$ cat config.mk
export PLATFORM = ihp-sg13g2
export DESIGN_NAME = tile_map_store
export DESIGN_NICKNAME = d
export VERILOG_FILES = /design/src/rtl/tile_map_store.sv
export SDC_FILE = /design/constraint.sdc
export NUM_CORES = 2
export LEC_CHECK = 0
export ABC_AREA = 1
export CORE_MARGIN = 30
export CORE_UTILIZATION = 45
export DETAILED_ROUTE_END_ITERATION = 10
export DONT_BUFFER_PORTS = 1
export PLACE_DENSITY = 0.68
export SLEW_MARGIN = 10
export SYNTH_ARGS = -nofsm -noshare
export SYNTH_HDL_FRONTEND = slang
export SYNTH_SLANG_ARGS = --single-unit
export TNS_END_PERCENT = 50
$ cat constraint.sdc
create_clock -name clk_i -period 2.1 [get_ports clk_i]
set_clock_uncertainty 0.15 [all_clocks]
set_input_delay 0.42 -clock clk_i [delete_from_list [all_inputs] [get_ports clk_i]]
set_output_delay 0.42 -clock clk_i [all_outputs]
set_load 0.01 [all_outputs]
$ cat src/rtl/tile_map_store.sv
// Writable COLS x ROWS tile map with ROM scene loader (one row per clock),
// border-protected single-cell write port, registered read port and flat map output.
module tile_map_store #(
    parameter int COLS          = 20,
    parameter int ROWS          = 15,
    parameter int CELL_W        = 3,
    parameter int NUM_SCENES    = 4,
    parameter int DEFAULT_SCENE = 1,
    localparam int XW = (COLS > 1) ? $clog2(COLS) : 1,
    localparam int YW = (ROWS > 1) ? $clog2(ROWS) : 1,
    localparam int SW = (NUM_SCENES > 1) ? $clog2(NUM_SCENES) : 1,
    localparam int N  = COLS * ROWS * CELL_W
) (
    input  logic              clk_i,
    input  logic              rst_ni,
    input  logic              load_req_i,
    input  logic [SW-1:0]     load_scene_i,
    output logic              busy_o,
    output logic              load_done_o,
    input  logic              wr_en_i,
    input  logic [XW-1:0]     wr_x_i,
    input  logic [YW-1:0]     wr_y_i,
    input  logic [CELL_W-1:0] wr_data_i,
    output logic              wr_err_o,
    input  logic [XW-1:0]     rd_x_i,
    input  logic [YW-1:0]     rd_y_i,
    output logic [CELL_W-1:0] rd_data_o,
    output logic [0:N-1]      map_o
);

    typedef enum logic [1:0] {
        AUTO = 2'd0,
        IDLE = 2'd1,
        LOAD = 2'd2
    } state_t;

    localparam logic [CELL_W-1:0] C_NONE = '0;
    localparam logic [CELL_W-1:0] C_LINE = CELL_W'(1);
    localparam logic [CELL_W-1:0] C_TERM = CELL_W'(2);
    localparam logic [YW-1:0]     LAST_ROW = YW'(ROWS - 1);

    state_t              state_q;
    logic [YW-1:0]       row_q;
    logic [SW-1:0]       scene_q;
    logic                busy_q;
    logic                done_q;
    logic                err_q;
    logic [CELL_W-1:0]   rd_data_q;
    logic [CELL_W-1:0]   rd_data_d;
    logic                wr_accept;
    logic [CELL_W-1:0]   cells_q [ROWS][COLS];
    logic [COLS-1:0][CELL_W-1:0] rom_cells;

    // Border cells are never set: the loop only visits interior columns and rows.
    function automatic logic [COLS-1:0][CELL_W-1:0] rom_row(input logic [SW-1:0] scene,
                                                            input logic [YW-1:0] row);
        logic [COLS-1:0][CELL_W-1:0] r;
        int y;
        int s;
        y = int'(row);
        s = int'(scene);
        r = '0;
        for (int x = 1; x < COLS - 1; x++) begin
            if (y >= 1 && y <= ROWS - 2 && s < NUM_SCENES) begin
                case (s)
                    1: begin
                        if ((y == 2 && x >= 3 && x <= 13) ||
                            (x == 3 && y >= 2 && y <= 12) ||
                            (x == 13 && y >= 3 && y <= 10))
                            r[x] = C_LINE;
                        if (x == 13 && y == 11)
                            r[x] = C_TERM;
                    end
                    2: if (((x + y) % 2) == 0) r[x] = C_LINE;
                    3: if (x == y || x == COLS - 1 - y) r[x] = C_TERM;
                    default: r[x] = C_NONE;
                endcase
            end
        end
        return r;
    endfunction

    assign rom_cells = rom_row(scene_q, row_q);

    assign wr_accept = (state_q == IDLE) && wr_en_i &&
                       (int'(wr_x_i) >= 1) && (int'(wr_x_i) <= COLS - 2) &&
                       (int'(wr_y_i) >= 1) && (int'(wr_y_i) <= ROWS - 2);

    always_ff @(posedge clk_i or negedge rst_ni) begin
        if (!rst_ni) begin
            state_q <= AUTO;
            row_q   <= '0;
            scene_q <= '0;
            busy_q  <= 1'b0;
            done_q  <= 1'b0;
            err_q   <= 1'b0;
        end else begin
            done_q <= 1'b0;
            err_q  <= wr_en_i && !wr_accept;
            case (state_q)
                AUTO: begin
                    scene_q <= SW'(DEFAULT_SCENE);
                    row_q   <= '0;
                    busy_q  <= 1'b1;
                    state_q <= LOAD;
                end
                IDLE: begin
                    if (load_req_i) begin
                        scene_q <= load_scene_i;
                        row_q   <= '0;
                        busy_q  <= 1'b1;
                        state_q <= LOAD;
                    end
                end
                LOAD: begin
                    if (row_q == LAST_ROW) begin
                        row_q   <= '0;
                        busy_q  <= 1'b0;
                        done_q  <= 1'b1;
                        state_q <= IDLE;
                    end else begin
                        row_q <= row_q + YW'(1);
                    end
                end
                default: begin
                    busy_q  <= 1'b0;
                    state_q <= IDLE;
                end
            endcase
        end
    end

    // Loading and cell writes are mutually exclusive: writes are only accepted in IDLE.
    always_ff @(posedge clk_i or negedge rst_ni) begin
        if (!rst_ni) begin
            for (int y = 0; y < ROWS; y++)
                for (int x = 0; x < COLS; x++)
                    cells_q[y][x] <= '0;
        end else if (state_q == LOAD) begin
            for (int x = 0; x < COLS; x++)
                cells_q[row_q][x] <= rom_cells[x];
        end else if (wr_accept) begin
            cells_q[wr_y_i][wr_x_i] <= wr_data_i;
        end
    end

    always_comb begin
        rd_data_d = '0;
        if (int'(rd_x_i) < COLS && int'(rd_y_i) < ROWS)
            rd_data_d = cells_q[rd_y_i][rd_x_i];
    end

    always_ff @(posedge clk_i or negedge rst_ni) begin
        if (!rst_ni)
            rd_data_q <= '0;
        else
            rd_data_q <= rd_data_d;
    end

    always_comb begin
        map_o = '0;
        for (int y = 0; y < ROWS; y++)
            for (int x = 0; x < COLS; x++)
                map_o[(x + COLS * y) * CELL_W +: CELL_W] = cells_q[y][x];
    end

    assign busy_o      = busy_q;
    assign load_done_o = done_q;
    assign wr_err_o    = err_q;
    assign rd_data_o   = rd_data_q;

endmodule

==> metrics <==
Fillers 12000; # DRC 0; layout cell share with drive strength beyond 1 13.1%; Vias 51400; min Tclk post-route 2130 ps; final setup fails 2; die width 518 um; antenna violations before repair 1; Routed Wire Length 361000 um; WS Path Type input port to register; worst-path fanout max 289; Setup Slack @ Placement -1150 ps; Reg clk slew, reported paths 30 ps; hold violation total from the final report 0; core area 209000 sq um; Syn. warnings 1; Cell Area, Placed 94300 sq um; Post-Synthesis Cell Area 94500 sq um; DRT Metal2 WL 147000 um; DR pass1 iterations 5; PortBufs 0; Max Cap Viol 0; RSZ-0062 raised after global routing true; area of the multi-input gates 36200 sq um; Tot Pwr 0.0476 W; GRT Resource Usage Total 16.6%; wire length on Metal3 174000 um; pin count of the biggest net entering global routing 290; Distinct cells, synth 32; #FFs+latches synth 913; VDD IR-drop max 20.5 mV; Mapped Cells 6384; area of the die 269000 sq um; fin nets 6891; Layout area overhead 9.05%; Initial Util 45.1%; DRT antenna net count 0; Finished Cell Area 103000 sq um; non-filler instance count after layout 6879; HPWL Detailed 287000 um; CP Capture Type register; register area share after synthesis 47.3%; Final Max Slew Viols 0; worst path arrival time 2280 ps; Worst Setup Start Kind input port; routed wl Metal4 37300 um; Synth Net Count 6411; Longest Clk Path Bufs 4; Critical R2R Launch state_q[1]; Min-Delay Startpoint wr_data_i[0]; leak pwr 7250 nW; Critical path origin rd_y_i[2]; CTS root buffer buf_16; status complete, but fails checks; Pwr Density 462 nW/um^2; Ports 933; syn_area_per_cell 14.8 sq um; Num CTS Buffers 164; register area 44700 sq um; max frequency 0.470 GHz; Starting DRT DRC Count 5565; Worst Path Required 2250 ps; grt ovf 0; first-pass GRT wire length 470000 um; Cells after DPL 6671; pins over their fanout limit 3; Die Y 518 um; CTS tree done; ys flop type dfrbpq_1; period utilization 101%; min-delay worst type input port to register; fin worst setup slack -25.5 ps; # Taps 0; final design utilization 49.2%; vias per cell 7.47; Worst slew margin 71.2%; Rows 121; vias in the first global route 46000; failing checks max-fanout violations, negative setup slack; CTS Sinks 913; GPL Wtd Cong 0.609; htree depth 5; post-DR wirelength/cell 52.5 um; Slew @ Worst Pin 723 ps; Worst-Skew Late Latency 420 ps
-- final timing paths --
check,to,slack [ps],cells after the start
setup / recovery,rd_data_o[2],-30,14
hold / removal,map_o[647],9,2
setup reg to reg,map_o[803],30,9
hold reg to reg,map_o[872],160,2
max in group asynchronous,map_o[427],440,5
min in group asynchronous,map_o[597],30,0
-- state kept, by name, summed over array words and instances (netlist names) --
name	flops
state_q	2
wr_err_o	1
map_o	900
scene_q	2
row_q	4
load_done_o	1
rd_data_o	3
-- layer usage --
layer,global-route usage [%],part of all wire (%),vias to the layer above
Metal3,29.0,48,3717
Metal5,0.235,0.73,-
Metal1,-,-,22500
Metal2,35.4,41,25000
Metal4,2.48,10,181
-- synthesized netlist by cell type (16+ instances only) --
cell type / instances / area (sq um)
nand2_2: 29 / 316
nor2_1: 431 / 3130
inv_1: 735 / 4000
nor3_1: 55 / 499
buf_8: 169 / 3990
a21oi_2: 35 / 508
nor2_2: 146 / 1590
nand2_1: 820 / 5950
buf_4: 191 / 2770
inv_2: 71 / 515
a22oi_1: 66 / 716
buf_2: 131 / 1190
o21ai_1: 1001 / 9080
inv_4: 16 / 174
nand2b_1: 19 / 172
nand3_1: 704 / 6390
dfrbpq_1: 913 / 44700
nor2b_1: 131 / 1190
a21o_1: 133 / 1690
a21oi_1: 452 / 4100
buf_1: 70 / 508
-- what timing repair did --
item                                    CTS  global route
hold buffers                              9             2
setup buffers                             9             2
gates resized for setup                  47            22
endpoints found under the setup margin   18           187
endpoints found under the hold margin    57             1
pin swaps                                33             5
-- stage by stage --
stage | hold slack, ps | setup TNS [ps]
6_report | 9.15 | -30.3
5_1_grt | 13.1 | -1930
4_1_cts | 2.15 | -395
3_5_place_dp | 144 | -53480
3_3_place_gp | 138 | -48900
2_1_floorplan | 138 | 0
-- cell usage in the layout (no fill, tap or decap) --
| cell type | count |
|---|---|
| nor2b_1 | 131 |
| nor2_2 | 149 |
| inv_1 | 735 |
| nor3_2 | 9 |
| nor2_1 | 428 |
| buf_2 | 176 |
| nand2b_1 | 19 |
| a21oi_1 | 436 |
| and2_1 | 3 |
| antennanp | 2 |
| nand2_2 | 52 |
| inv_2 | 71 |
| dfrbpq_1 | 913 |
| or2_1 | 3 |
| buf_4 | 107 |
| buf_1 | 511 |
| inv_16 | 1 |
| buf_8 | 69 |
| nand4_1 | 9 |
| nand2_1 | 797 |
| a221oi_1 | 14 |
| inv_4 | 16 |
| nand3_1 | 704 |
| nand3b_1 | 9 |
| buf_16 | 191 |
| a21o_1 | 133 |
| dlygate4sd3_1 | 11 |
| a21oi_2 | 51 |
| nor4_2 | 1 |
| mux2_1 | 3 |
| inv_8 | 5 |
| nor3_1 | 53 |
| a22oi_1 | 66 |
| o21ai_1 | 1001 |
-- cells by family (layout without fill, tap and decap cells) --
family	Yosys count	after routing	share of synthesized area [%]
flip-flops	913	913	47.3
AO/OA/AOI/OAI	1701	1701	17.2
AND/OR/NAND/NOR	2367	2367	20.8
buffers and inverters	1400	1893	14.6
multiplexers	3	3	0.0576
other	0	2	0
-- critical path: stages --
cell and delay [ps]:
inv_2 80, buf_1 260, buf_1 270, buf_1 150
a21oi_1 60, a21oi_2 110, nand2_1 70, nand3_1 40
nand3_1 220, nand3_1 100, nand3_1 190, nand2_2 100
nand2_2 50, nand2_1 30
-- where the power goes --
group          internal [W]  total, W  switching [W]
clock                0.0123    0.0184        0.00603
combinational       0.00126   0.00452        0.00326
sequential           0.0241    0.0247       0.000563
total                0.0377    0.0476        0.00986
-- layout make-up --
class | instances | area share, %
diodes | 2 | 0.0106
clock buffers | 178 | 7.83
clock inverters | 1 | 0.00528
inverters | 827 | 4.67
multi-input cells | 4071 | 35.1
flip-flops and latches | 913 | 43.4
repair buffers | 887 | 8.98
Note: power is estimated with default switching activity, not from simulation.
